## src/rtl/multi_mode_counter_gen2.sv

```systemverilog
// Multi-mode up/down counter game: wins and losses are detected by boundary crossing.
// Scores accumulate until either limit is reached. All outputs come straight from flops.
module multi_mode_counter_gen2 #(
  parameter int WIDTH      = 4,
  parameter int SCORE_W    = 4,
  parameter int STEP_ALT   = 2,
  parameter int INIT_VAL   = 1,
  parameter int WIN_LIMIT  = 15,
  parameter int LOSE_LIMIT = 15
) (
  input  logic               i_clk,
  input  logic               i_rst,
  input  logic               i_start,
  input  logic               i_en,
  input  logic               i_init,
  input  logic [WIDTH-1:0]   i_load_value,
  input  logic [1:0]         i_mode,
  output logic [WIDTH-1:0]   o_count,
  output logic [SCORE_W-1:0] o_win_count,
  output logic [SCORE_W-1:0] o_lose_count,
  output logic               o_win_pulse,
  output logic               o_lose_pulse,
  output logic               o_gameover,
  output logic [1:0]         o_who
);

  localparam logic [1:0] S_IDLE = 2'd0;
  localparam logic [1:0] S_RUN  = 2'd1;
  localparam logic [1:0] S_DONE = 2'd2;

  localparam logic [WIDTH:0]     MAX_EXT  = {1'b0, {WIDTH{1'b1}}};
  localparam logic [WIDTH:0]     ALT_EXT  = (WIDTH+1)'(STEP_ALT);
  localparam logic [WIDTH-1:0]   INIT_CNT = WIDTH'(INIT_VAL);
  localparam logic [SCORE_W-1:0] WIN_LIM  = SCORE_W'(WIN_LIMIT);
  localparam logic [SCORE_W-1:0] LOSE_LIM = SCORE_W'(LOSE_LIMIT);

  logic [1:0]         r_state;
  logic [WIDTH-1:0]   r_count;
  logic [SCORE_W-1:0] r_win_count;
  logic [SCORE_W-1:0] r_lose_count;
  logic               r_win_pulse;
  logic               r_lose_pulse;
  logic               r_gameover;
  logic [1:0]         r_who;

  logic [1:0]         w_state_nxt;
  logic [WIDTH-1:0]   w_count_nxt;
  logic [SCORE_W-1:0] w_win_nxt;
  logic [SCORE_W-1:0] w_lose_nxt;
  logic               w_win_pulse_nxt;
  logic               w_lose_pulse_nxt;
  logic               w_gameover_nxt;
  logic [1:0]         w_who_nxt;

  logic [WIDTH:0]     w_step;
  logic [WIDTH:0]     w_sum;
  logic               w_win_hit;
  logic               w_lose_hit;
  logic [SCORE_W-1:0] w_win_inc;
  logic [SCORE_W-1:0] w_lose_inc;

  // Crossing detection done one bit wider so a large step cannot wrap past the boundary.
  assign w_step     = i_mode[0] ? ALT_EXT : {{WIDTH{1'b0}}, 1'b1};
  assign w_sum      = {1'b0, r_count} + w_step;
  assign w_win_hit  = (w_sum >= MAX_EXT);
  assign w_lose_hit = ({1'b0, r_count} <= w_step);
  assign w_win_inc  = r_win_count + {{(SCORE_W-1){1'b0}}, 1'b1};
  assign w_lose_inc = r_lose_count + {{(SCORE_W-1){1'b0}}, 1'b1};

  // Next-state and next-output computation for the game FSM.
  always_comb begin
    w_state_nxt      = r_state;
    w_count_nxt      = r_count;
    w_win_nxt        = r_win_count;
    w_lose_nxt       = r_lose_count;
    w_win_pulse_nxt  = 1'b0;
    w_lose_pulse_nxt = 1'b0;
    w_gameover_nxt   = r_gameover;
    w_who_nxt        = r_who;
    case (r_state)
      S_IDLE, S_DONE: begin
        if (i_start) begin
          w_state_nxt    = S_RUN;
          w_count_nxt    = INIT_CNT;
          w_win_nxt      = {SCORE_W{1'b0}};
          w_lose_nxt     = {SCORE_W{1'b0}};
          w_gameover_nxt = 1'b0;
          w_who_nxt      = 2'b00;
        end else begin
          w_state_nxt = r_state;
        end
      end
      S_RUN: begin
        if (!i_en) begin
          w_count_nxt = r_count;
        end else if (i_init) begin
          w_count_nxt = i_load_value;
        end else if (!i_mode[1]) begin
          if (w_win_hit) begin
            w_count_nxt     = INIT_CNT;
            w_win_nxt       = w_win_inc;
            w_win_pulse_nxt = 1'b1;
            if (w_win_inc == WIN_LIM) begin
              w_state_nxt    = S_DONE;
              w_gameover_nxt = 1'b1;
              w_who_nxt      = 2'b10;
            end else begin
              w_state_nxt = S_RUN;
            end
          end else begin
            w_count_nxt = w_sum[WIDTH-1:0];
          end
        end else begin
          if (w_lose_hit) begin
            w_count_nxt      = INIT_CNT;
            w_lose_nxt       = w_lose_inc;
            w_lose_pulse_nxt = 1'b1;
            if (w_lose_inc == LOSE_LIM) begin
              w_state_nxt    = S_DONE;
              w_gameover_nxt = 1'b1;
              w_who_nxt      = 2'b01;
            end else begin
              w_state_nxt = S_RUN;
            end
          end else begin
            w_count_nxt = r_count - w_step[WIDTH-1:0];
          end
        end
      end
      default: begin
        w_state_nxt = S_IDLE;
      end
    endcase
  end

  // State and output registers, cleared asynchronously.
  always_ff @(posedge i_clk or posedge i_rst) begin
    if (i_rst) begin
      r_state      <= S_IDLE;
      r_count      <= {WIDTH{1'b0}};
      r_win_count  <= {SCORE_W{1'b0}};
      r_lose_count <= {SCORE_W{1'b0}};
      r_win_pulse  <= 1'b0;
      r_lose_pulse <= 1'b0;
      r_gameover   <= 1'b0;
      r_who        <= 2'b00;
    end else begin
      r_state      <= w_state_nxt;
      r_count      <= w_count_nxt;
      r_win_count  <= w_win_nxt;
      r_lose_count <= w_lose_nxt;
      r_win_pulse  <= w_win_pulse_nxt;
      r_lose_pulse <= w_lose_pulse_nxt;
      r_gameover   <= w_gameover_nxt;
      r_who        <= w_who_nxt;
    end
  end

  assign o_count      = r_count;
  assign o_win_count  = r_win_count;
  assign o_lose_count = r_lose_count;
  assign o_win_pulse  = r_win_pulse;
  assign o_lose_pulse = r_lose_pulse;
  assign o_gameover   = r_gameover;
  assign o_who        = r_who;

endmodule

```

## config.mk

```make
export PLATFORM = ihp-sg13g2
export DESIGN_NAME = multi_mode_counter_gen2
export DESIGN_NICKNAME = d
export VERILOG_FILES = /design/src/rtl/multi_mode_counter_gen2.sv
export SDC_FILE = /design/constraint.sdc
export NUM_CORES = 1
export LEC_CHECK = 0
export BUFFER_PORTS_ARGS = -buffer_cell sg13g2_buf_2
export CAP_MARGIN = 0
export CORE_ASPECT_RATIO = 0.9
export CORE_UTILIZATION = 50
export CTS_CLUSTER_SIZE = 6
export DETAILED_ROUTE_END_ITERATION = 16
export PLACE_DENSITY = 0.75
export SLEW_MARGIN = 20
export SYNTH_ARGS = -nofsm -noshare
export SYNTH_HDL_FRONTEND = slang
export SYNTH_SLANG_ARGS = --single-unit
```

## constraint.sdc

```tcl
create_clock -name i_clk -period 1.6 [get_ports i_clk]
set_clock_uncertainty 0.1 [all_clocks]
set_input_delay 0.16 -clock i_clk [delete_from_list [all_inputs] [get_ports i_clk]]
set_output_delay 0.16 -clock i_clk [all_outputs]
set_load 0.02 [all_outputs]
```

# == Word-level counts from Yosys, hierarchy flattened ==
# Index checks and enable logic that the tools add are counted.
# word_totals
ff_bits,19
out_inout_bits,17
word_cells,93
# classes
reduce_logical,8
n_lt_le_gt_ge,2
n_addsub,4
eq_ne,15
mux,56
# op_table
cell,count
$mux W4,15
$mux W2,17
$pmux W4 S2,3
$mux W1,18
$ne A2 B2 Y1 const B,7
$ne A3 B3 Y1 const B,4
$reduce_and A6 Y1,2
$add A4 B1 Y4 const B,2
$eq A4 B4 Y1 const B,2
$pmux W2 S2,2
$reduce_and A8 Y1,1
$add A4 B2 Y5,1
$ge A5 B4 Y1 const B,1
$reduce_and A5 Y1,1
$le A4 B2 Y1,1
$sub A4 B2 Y4,1
$reduce_and A3 Y1,1
$eq A2 B1 Y1 const B,1
$eq A2 B2 Y1 const B,1
$logic_not A2 Y1,1
$pmux W1 S2,1
$reduce_bool A2 Y1,1
$reduce_or A2 Y1,1

# == Longest topological paths before layout ==
# Gate-level depths: netlist (run 1).
# depth
ltp_word,8
mapped_depth,6

# == Least setup slack after synthesis (run 1) ==
# OpenSTA, ideal clock, no wires.
# synth_path
kind,register -> register
from,"register r_count[2], in the netlist o_count[2]"
to,"register r_win_count[3], in the netlist o_win_count[3]"
arrival_time_ns,1.056
setup_ns,0.127
stages_incl_launch_ff,6
synth_period_minus_slack_ns,1.283
required_time_ns,1.373
slack_ns,0.317
path_buffers,0
path_cell_list,dfrbpq_1 > inv_1 > nor4_2 > nand3_1 > or4_1 > o21ai_1
# synth_between
elab_chain_len,4
# synth_lines
item,line,rtl
"start, declared",38,logic [WIDTH-1:0] r_count;
"start signal, assigned",140,r_count <= {WIDTH{1'b0}};
"start signal, assigned",149,r_count <= w_count_nxt;
$add A4 B2 Y5,64,"assign w_sum = {1'b0, r_count} + w_step;"
$ge A5 B4 Y1,65,assign w_win_hit = (w_sum >= MAX_EXT);
$ne A2 B2 Y1 (no line),n/a,
$reduce_and A6 Y1 (no line),n/a,
"end signal, assigned",141,r_win_count <= {SCORE_W{1'b0}};
"end signal, assigned",150,r_win_count <= w_win_nxt;
"end, declared",39,logic [SCORE_W-1:0] r_win_count;
# Every way passes these cells.
# A chain may end at the register's enable or synchronous reset.

# == Final worst setup path (run 1) ==
# layout_path
from,register r_state[1]
to,"register r_win_count[3], in the netlist o_win_count[3]"
# layout_between
elab_chain_len,4
# layout_lines
item,line,rtl
"start, declared",37,logic [1:0] r_state;
"start signal, assigned",148,r_state <= w_state_nxt;
$eq A2 B2 Y1 / $logic_not A2 Y1 (equally long branches),80,case (r_state)
$reduce_or A2 Y1,80,
$ne A2 B2 Y1 (no line) / $reduce_bool A2 Y1 (equally long branches),n/a,
$reduce_and A6 Y1 (no line),n/a,
# Parallel ways exist; a longest one is shown, timed or not.

==> reports/results.txt, run 1 <==
FF-to-FF Start - r_state[1]
First-pass GRT wire length - 7243 um
Crit path time final - 1443 ps
Post-CTS setup buffers - 0
P&R area growth vs syn - 15.87%
Cells along the critical path - nand2b_2 > o21ai_1 > nand3_1 > or4_1 > o21ai_1
CTS sink cnt - 19
Most frequent cells after synthesis - dfrbpq_1 (19), o21ai_1 (17), a21oi_1 (14), nor2_1 (14), nand3_1 (10)
Hold Path Stages - 2
Row cnt - 16
Most frequent cell after synthesis - dfrbpq_1
Final setup fails - 0
Residual DRC count - 0
Required time worst endpoint - 1560 ps
Clock Path Buffers - 2
WL final - 4403 um
Final Cycle Share - 90.20%
Crit start category - flop
WL/cell - 23.17 um
Largest net degree at the start of global routing - 9
Pre-antenna DRT Iters - 4
Syn Area/Cell - 14.48 um^2
Normalized max-slew margin - 86.50%
GPL Wtd Cong - 0.4710
Syn_nets - 161
Core Area - 4180 um^2
Share of layout cells above drive strength 1 - 17.89%
Pre-CTS setup slack - 175.4 ps
Critical Path End Type - flop
CP max FO - 8
#FFs+latches synth - 19
WHS - 24.37 ps
Layout net count - 202
R2r endpoint - o_win_count[3]
Worst VDD drop - 3692 uV
R2R Setup Slk - 160 ps
Area share of the largest cell type after synthesis - 42.86%
Power Density - 537.6 nW/um^2
Max-slew violations - 0
Critical path class - flop to flop
Root Driver - buf_2
Initial antenna violation count - 0
Ant. Diodes - 0
Final Hold Vio Count - 0
Final worst slack - 156.9 ps
Initial Utilization - 51.95%
Max-fanout violation count - 0
Clock Pin Slew Worst Setup and Hold Paths - 60 ps
Hold endpoint - r_state[1]
DP Area - 2466 um^2
Synth area leader - dfrbpq_1
CTS resizes - 0
Detailed placement HPWL - 3552 um
Tap Count - 0
TritonCTS buffer count - 5
Post-DR vias/cell - 6.389
Synth area leaders - dfrbpq_1 (43%), o21ai_1 (7.1%), a21oi_1 (5.8%), nor2_1 (4.7%), nand3_1 (4.2%)
Most common cell on crit path - o21ai_1
Most used DFF post-synth - dfrbpq_1
Cts hold-fix bufs - 0
CTS tree - done
Mapped cell area - 2172 um^2
Fmax - 692.9 MHz
Routed Antenna Nets - 0
Number of synthesis warnings - 1
DRT iter0 DRCs - 85
Chip Width - 104.5 um
Metal4 wire len - 150 um
Max_cap viols - 0
H-tree Lvls - 2
Via count - 1214
Outcome - completed
TNS Setup - 0 ps
Hold Crit Start - i_start
Metal2 WL - 2234 um
Vias in the first global route - 1279
Post-route cell area - 2517 um^2
Gr usage total - 6.411%
R2R cell count - 5
Die Y - 97.53 um
# IOs - 28
RSZ-0062 raised after global routing - no
PortBufs - 27
Metal3 WL - 2018 um
Crit-path slowest cell - o21ai_1
Sequential element share of the synthesized area - 42.86%
Die area - 10190 um^2
Leakage dissipation - 115.9 nW
Worst path max stage delay - 320 ps
HP Class - input pin to flop
Clock latency on the worst-skew pair - 190 ps
Congestion Overflow GR - 0
Cells after Synth - 150
Post-synthesis cell type count - 27
Crit path DAT - 1400 ps
Least-Margin Pin Slew - 338.6 ps
[worst max-delay path: cells and delay by family, from the launching register on]
| kind | cells | cell delay (ps) |
|---|---|---|
| flip-flops | 1 | 200 |
| AO/OA/AOI/OAI | 2 | 360 |
| AND/OR/NAND/NOR | 3 | 650 |
[metrics by stage]
step	total power, W	std cells	util, %
after global placement	0.001188	184	58.98
after floorplan	0.001056	150	-
after global routing	0.001424	190	60.20
final	0.001353	190	60.20
after CTS	0.001358	190	60.20
after detailed placement	0.001199	184	58.98
[layer usage]
| metal | track usage [%] | share of wire [%] | vias up |
|---|---|---|---|
| Metal1 | - | - | 634 |
| Metal2 | 15.36 | 51 | 543 |
| Metal3 | 10.84 | 46 | 37 |
| Metal4 | 0 | 3.4 | 0 |
| Metal5 | 0 | 0 | - |
[worst max-delay path by stage]
stage,startpoint,end,slack (ps)
2_1_floorplan,o_count[2],o_win_count[3],320
3_3_place_gp,r_state[1],o_win_count[3],320
3_5_place_dp,r_state[1],o_win_count[3],180
4_1_cts,r_state[1],o_win_count[3],170
5_1_grt,r_state[0],o_win_count[3],6
6_report,r_state[1],o_win_count[3],160
[flip-flops by register name, indices dropped and copies added (netlist names)]
register,count
r_state,2
o_who,2
o_lose_count,4
o_win_count,4
o_lose_pulse,1
o_win_pulse,1
o_count,4
o_gameover,1
[report_power, final]
group / switching [W] / internal (W) / total (W)
sequential: 0.0000716 / 0.000751 / 0.000823
clock: 0.0000970 / 0.0000640 / 0.000161
combinational: 0.000219 / 0.000150 / 0.000369
[layout by cell type (no fill, tap or decap), types with 5 or more instances in the layout]
cell type	n
buf_1	11
nor2_1	14
o21ai_1	17
nor3_1	8
dfrbpq_1	19
inv_1	10
nand2_1	8
nor2b_1	5
nand2b_1	6
buf_2	32
nand3_1	10
and2_1	6
a21oi_1	14
[cell families (layout without fill, tap and decap cells)]
| logic type | Yosys count | after routing | synth area share [%] |
|---|---|---|---|
| AND/OR/NAND/NOR | 74 | 74 | 31.91 |
| AO/OA/AOI/OAI | 38 | 38 | 17.04 |
| flip-flops | 19 | 19 | 42.86 |
| buffers and inverters | 13 | 53 | 3.676 |
| XOR/XNOR | 3 | 3 | 2.005 |
| multiplexers | 3 | 3 | 2.506 |
[area by class of cell]
class	instances	area [um^2]
Timing Repair Buffer	38	324.8
Clock inverter	1	5.443
Clock buffer	5	45.36
Inverter	9	48.99
Fill cell	227	1664
Multi-Input combinational cell	118	1161
Sequential cell	19	930.8
(Power assumes the default switching activity.)
==> inputs of run 2 (changes only) <==
--- a/config.mk
+++ b/config.mk
@@ -11,6 +11,7 @@
 export CORE_UTILIZATION = 50
 export CTS_CLUSTER_SIZE = 6
 export DETAILED_ROUTE_END_ITERATION = 16
+export MAX_ROUTING_LAYER = Metal4
 export PLACE_DENSITY = 0.75
 export SLEW_MARGIN = 20
 export SYNTH_ARGS = -nofsm -noshare
==> constraint.sdc (replaced) <==
create_clock -name i_clk -period 1.6 [get_ports i_clk]
set_clock_uncertainty 0.1 [all_clocks]
set_input_delay 0.08 -clock i_clk [delete_from_list [all_inputs] [get_ports i_clk]]
set_output_delay 0.08 -clock i_clk [all_outputs]
set_load 0.02 [all_outputs]
==> reports/results.txt, run 2 (synthesized netlist as in run 1, its figures left out) <==
Residual DRC count - 0 (unchanged)
Detailed placement HPWL - 3505 um (-1.3%)
CTS tree - done
Post-DR vias/cell - 6.411 (+0.34%)
Crit path DAT - 1340 ps (-60 ps)
# IOs - 28 (unchanged)
Pre-antenna DRT Iters - 4 (unchanged)
Most common cell on crit path - o21ai_1
Final Hold Vio Count - 0 (unchanged)
Clock Path Buffers - 2 (unchanged)
Vias in the first global route - 1213 (-5.2%)
Fmax - 721.9 MHz (+4.2%)
Row cnt - 16 (unchanged)
Die Y - 97.53 um (unchanged)
Most frequent cells in the layout - buf_2 (32), dfrbpq_1 (19), o21ai_1 (17)
FF+latch area - 930.8 um^2 (unchanged)
Ant. Diodes - 0 (unchanged)
CP bufs+invs - 0 (unchanged)
Max-fanout violation count - 0 (unchanged)
Cells along the critical path - nand2b_2 > o21ai_1 > nand3_1 > or4_1 > o21ai_1
Final setup fails - 0 (unchanged)
Critical Path End Type - flop
Max-slew violations - 0 (unchanged)
CP top delay family - simple AND/OR/NAND/NOR gates
Metal3 WL - 1962 um (-2.8%)
Via count - 1231 (+1.4%)
Congestion Overflow GR - 0 (unchanged)
Crit path time final - 1385 ps (-57.86 ps)
HP Class - input pin to flop
Post-CTS setup buffers - 0 (unchanged)
Root Driver - buf_2
DRT iter0 DRCs - 92 (+8.2%)
Max_cap viols - 0 (unchanged)
Core Area - 4180 um^2 (unchanged)
Largest net degree at the start of global routing - 9 (unchanged)
Leakage dissipation - 112.7 nW (-2.7%)
Final Cycle Share - 86.58% (-3.6 points)
PortBufs - 27 (unchanged)
Seq pwr share - 60.9% (about the same)
Required time worst endpoint - 1560 ps (about the same)
Clock network fraction of total power - 11.8% (about the same)
P&R area growth vs syn - 17.38%
Clock Pin Slew Worst Setup and Hold Paths - 60 ps (about the same)
Metal2 WL - 2339 um (+4.7%)
Power Density - 530.3 nW/um^2 (-1.4%)
Switch Pwr - 0.0003838 W (-1.0%)
CTS resizes - 0 (unchanged)
Sw Ratio - 28.39% (-0.26 points)
Commonest non-fill, non-tap cell in the layout - buf_2
Initial Utilization - 51.95% (unchanged)
Chip Width - 104.5 um (unchanged)
Die area - 10190 um^2 (unchanged)
First-pass GRT wire length - 7250 um (about the same)
WL/cell - 22.90 um (-1.2%)
Share of layout cells above drive strength 1 - 17.71% (-0.19 points)
H-tree Lvls - 2 (unchanged)
Clock latency on the worst-skew pair - 180 ps (about the same)
GPL Wtd Cong - 0.5802 (+23%)
WL final - 4396 um (-0.16%)
Tap Count - 0 (unchanged)
Outcome - completed
Dpl cells - 184 (unchanged)
Worst VDD drop - 3433 uV (-7.0%)
Metal4 wire len - 94 um (-37%)
TNS Setup - 0 ps (unchanged)
TritonCTS buffer count - 5 (unchanged)
Non-filler cells, final - 192 (+1.1%)
Normalized max-slew margin - 87.17% (+0.68 points)
Crit start category - flop
Gr usage total - 8.865% (+2.5 points)
Layout net count - 204 (+0.99%)
P_int - 0.0009678 W (+0.28%)
Critical path class - flop to flop
CP max FO - 8 (unchanged)
Crit-path slowest cell - o21ai_1
Initial antenna violation count - 0 (unchanged)
Routed Antenna Nets - 0 (unchanged)
Comb power frac - 27.4% (about the same)
Multi-input gate area - 1161 um^2 (unchanged)
RSZ-0062 raised after global routing - no
CTS sink cnt - 19 (unchanged)
Fillers - 235 (+3.5%)
Worst path max stage delay - 310 ps (about the same)
Least-Margin Pin Slew - 321.6 ps (-17.01 ps)
==> run 2: changes by cell type in the layout (fill, tap and decap cells not counted), sizes merged <==
cell         change
dlygate4sd3      +2
==> run 2: timing repair <==
item,4_1_cts,5_1_grt
endpoints found under the setup margin,0,0
endpoints found under the hold margin,1,1
hold buffers,1,1
==> run 2: through the flow <==
stage	hold WS [ps]	utilization (%)	total power (W)	cell area, um^2	setup WS, ps
2_1_floorplan	61.04	-	0.001056	2172	316.7
3_3_place_gp	145.5	58.98	0.001186	2466	320.9
3_5_place_dp	140.6	58.98	0.001197	2466	225.4
4_1_cts	2.639	60.59	0.001354	2533	205.8
5_1_grt	6.113	60.98	0.001420	2549	67.38
6_report	12.13	60.98	0.001352	2549	214.7
==> run 2: area by class of cell <==
class	instances	area share, %
flip-flops and latches	19	36.51
inverters	9	1.922
repair buffers	40	14.02
multi-input cells	118	45.55
clock inverters	1	0.2135
clock buffers	5	1.779
==> run 2: power by group through the flow <==
stage,clock (W),combinational [W],sequential (W)
detailed placement,0,0.000366,0.000832
floorplan,0,0.000195,0.000861
global placement,0,0.000359,0.000827
global route,0.000185,0.000403,0.000831
finish,0.000159,0.000370,0.000823
CTS,0.000164,0.000369,0.000821
==> run 2: worst register-to-register path: cells and delay by family, from the launching register on <==
kind               cells  stage delay (ps)
DFF                    1              190
AOI/OAI and AO/OA      2              350
and+or+nand+nor        3              620
==> run 2: worst paths after layout <==
| path | slack [ps] | from | endpoint | depth (start not counted) |
|---|---|---|---|---|
| max | 210 | r_state[1] | o_win_count[3] | 5 |
| min | 10 | i_load_value[1] | o_count[1] | 3 |
| max reg2reg | 210 | r_state[1] | o_win_count[3] | 5 |
| min reg2reg | 200 | o_gameover | o_gameover | 2 |
| max in group asynchronous | 980 | i_rst | o_count[2] | 3 |
| min in group asynchronous | 150 | i_rst | o_win_count[1] | 2 |
==> run 2: layer usage <==
layer   track usage [%]  up-vias  part of all wire [%]
Metal1                -      640                     -
Metal2            16.04      558                    53
Metal3            10.12       33                    45
Metal4                0        0                   2.1
Metal5                -        -                     0
==> inputs of run 3 (changes only) <==
--- a/config.mk
+++ b/config.mk
@@ -8,7 +8,9 @@
 export BUFFER_PORTS_ARGS = -buffer_cell sg13g2_buf_2
 export CAP_MARGIN = 0
 export CORE_ASPECT_RATIO = 0.9
+export CORE_MARGIN = 22
 export CORE_UTILIZATION = 50
+export CTS_BUF_LIST = sg13g2_buf_16
 export CTS_CLUSTER_SIZE = 6
 export DETAILED_ROUTE_END_ITERATION = 16
 export MAX_ROUTING_LAYER = Metal4
==> reports/results.txt, run 3 (synthesized netlist as in run 1, its figures left out) <==
Outcome - completed
HP Class - input pin to flop
CTS resizes - 0 (unchanged)
Crit path time final - 1396 ps (+11.21 ps)
Final worst slack - 203.5 ps (-11.22 ps)
TNS Setup - 0 ps (unchanged)
Least-Margin Pin Slew - 327.0 ps (+5.427 ps)
Dpl cells - 185 (+0.54%)
R2R cell count - 5 (unchanged)
Die Y - 106.5 um (+9.2%)
Required time worst endpoint - 1500 ps (-60 ps)
Post-DR vias/cell - 6.319 (-1.4%)
Switch Pwr - 0.0004542 W (+18%)
Residual DRC count - 0 (unchanged)
Via count - 1207 (-1.9%)
Final Cycle Share - 87.28% (+0.70 points)
Share of layout cells above drive strength 1 - 17.80% (+0.093 points)
Final Hold Vio Count - 0 (unchanged)
Initial Utilization - 51.95% (unchanged)
Max_cap viols - 0 (unchanged)
DRT iter0 DRCs - 73 (-21%)
TritonCTS buffer count - 5 (unchanged)
Ant. Diodes - 0 (unchanged)
Gr usage total - 8.140% (-0.73 points)
Hold Crit Start - i_start
Normalized max-slew margin - 86.96% (-0.22 points)
PortBufs - 27 (unchanged)
WL final - 4675 um (+6.3%)
Chip Width - 113.5 um (+8.6%)
CTS sink cnt - 19 (unchanged)
Clock Path Buffers - 2 (unchanged)
Pre-CTS setup slack - 238.0 ps (+12.51 ps)
GPL Wtd Cong - 0.6014 (+3.7%)
R2r endpoint - o_win_count[3]
Sw Ratio - 24.98% (-3.4 points)
Initial antenna violation count - 0 (unchanged)
# IOs - 28 (unchanged)
CP bufs+invs - 0 (unchanged)
Largest net degree at the start of global routing - 9 (unchanged)
Hold Path Stages - 2 (-1)
Max-fanout violation count - 0 (unchanged)
CP max FO - 8 (unchanged)
Routed Antenna Nets - 0 (unchanged)
Most common cell on crit path - o21ai_1
Cells along the critical path - nand2b_2 > o21ai_1 > nand3_1 > or4_1 > o21ai_1
Core Area - 4180 um^2 (unchanged)
Clock latency on the worst-skew pair - 130 ps (-50 ps)
Clock network fraction of total power - 34.0% (+22 points)
FF-to-FF Start - r_state[1]
RSZ-0062 raised after global routing - no
P&R area growth vs syn - 24.56%
Clock Pin Slew Worst Setup and Hold Paths - 20 ps (-40 ps)
Final setup fails - 0 (unchanged)
Max-slew violations - 0 (unchanged)
Most frequent cells in the layout - buf_2 (27), dfrbpq_1 (19), o21ai_1 (17)
Row cnt - 16 (unchanged)
Detailed placement HPWL - 3671 um (+4.7%)
Fmax - 716.1 MHz (-0.80%)
WL/cell - 24.48 um (+6.9%)
Worst path max stage delay - 310 ps (about the same)
R2R Setup Slk - 200 ps (about the same)
Critical Path End Type - flop
CTS tree - done
CP top delay family - simple AND/OR/NAND/NOR gates
Crit start category - flop
Power Density - 672.0 nW/um^2 (+27%)
Congestion Overflow GR - 0 (unchanged)
Crit path DAT - 1300 ps (-40 ps)
Post-CTS setup buffers - 0 (unchanged)
Layout net count - 203 (-0.49%)
Pre-antenna DRT Iters - 4 (unchanged)
Worst VDD drop - 5844 uV (+70%)
Tap Count - 0 (unchanged)
Commonest non-fill, non-tap cell in the layout - buf_2
Seq pwr share - 45.5% (-15 points)
H-tree Lvls - 2 (unchanged)
Non-filler cells, final - 191 (-0.52%)
Vias in the first global route - 1261 (+4.0%)
Fin util - 64.71% (+3.7 points)
Hold endpoint - r_state[1]
Critical path class - flop to flop
P_int - 0.001364 W (+41%)
Root Driver - buf_16
First-pass GRT wire length - 7682 um (+6.0%)
Cts hold-fix bufs - 0 (-1)
Crit-path slowest cell - o21ai_1
Die area - 12090 um^2 (+19%)
WHS - 10.51 ps (-1.613 ps)
Comb power frac - 20.5% (-6.9 points)
Leakage dissipation - 111.3 nW (-1.2%)
==> run 3: cell count changes in the layout (fill, tap and decap cells not counted) <==
cell / change
buf_1: +1
buf_16: +5
dlygate4sd3_1: -2
buf_2: -5
==> run 3: worst max path at each step <==
stage                           endpoint        from  slack (ps)  depth (start not counted)
after floorplan           o_win_count[3]  o_count[2]         320                          5
after global placement    o_win_count[3]  r_state[1]         300                          5
after detailed placement  o_win_count[3]  r_state[1]         240                          5
after CTS                 o_win_count[3]  r_state[1]         230                          5
after global routing      o_win_count[3]  r_state[0]         110                          5
final                     o_win_count[3]  r_state[1]         200                          5
==> run 3: through the flow <==
step / instance area, um^2 / power (W)
global route: 2705 / 0.001892
finish: 2705 / 0.001818
floorplan: 2172 / 0.001056
CTS: 2705 / 0.001826
global placement: 2473 / 0.001187
detailed placement: 2473 / 0.001202
==> run 3: routing by layer <==
| metal | routed length (um) | GRT usage (%) | share of wire, % | vias up |
|---|---|---|---|---|
| Metal2 | 2552 | 14.91 | 55 | 550 |
| Metal3 | 2051 | 9.091 | 44 | 20 |
| Metal5 | 0 | - | 0 | - |
| Metal4 | 71 | 0.08217 | 1.5 | 0 |
| Metal1 | - | - | - | 637 |
==> run 3: layout make-up <==
type / instances / area (um^2)
clock buffer: 5 / 226.8
sequential: 19 / 930.8
timing repair buffer: 39 / 332.0
multi-input combinational: 118 / 1161
clock inverter: 1 / 5.443
fill: 213 / 1475
inverter: 9 / 48.99
==> run 3: power by group through the flow <==
stage,sequential (W),clock (W),combinational [W]
2_1_floorplan,0.000861,0,0.000195
5_1_grt,0.000837,0.000644,0.000410
3_3_place_gp,0.000825,0,0.000362
4_1_cts,0.000828,0.000624,0.000374
3_5_place_dp,0.000832,0,0.000370
6_report,0.000827,0.000618,0.000373
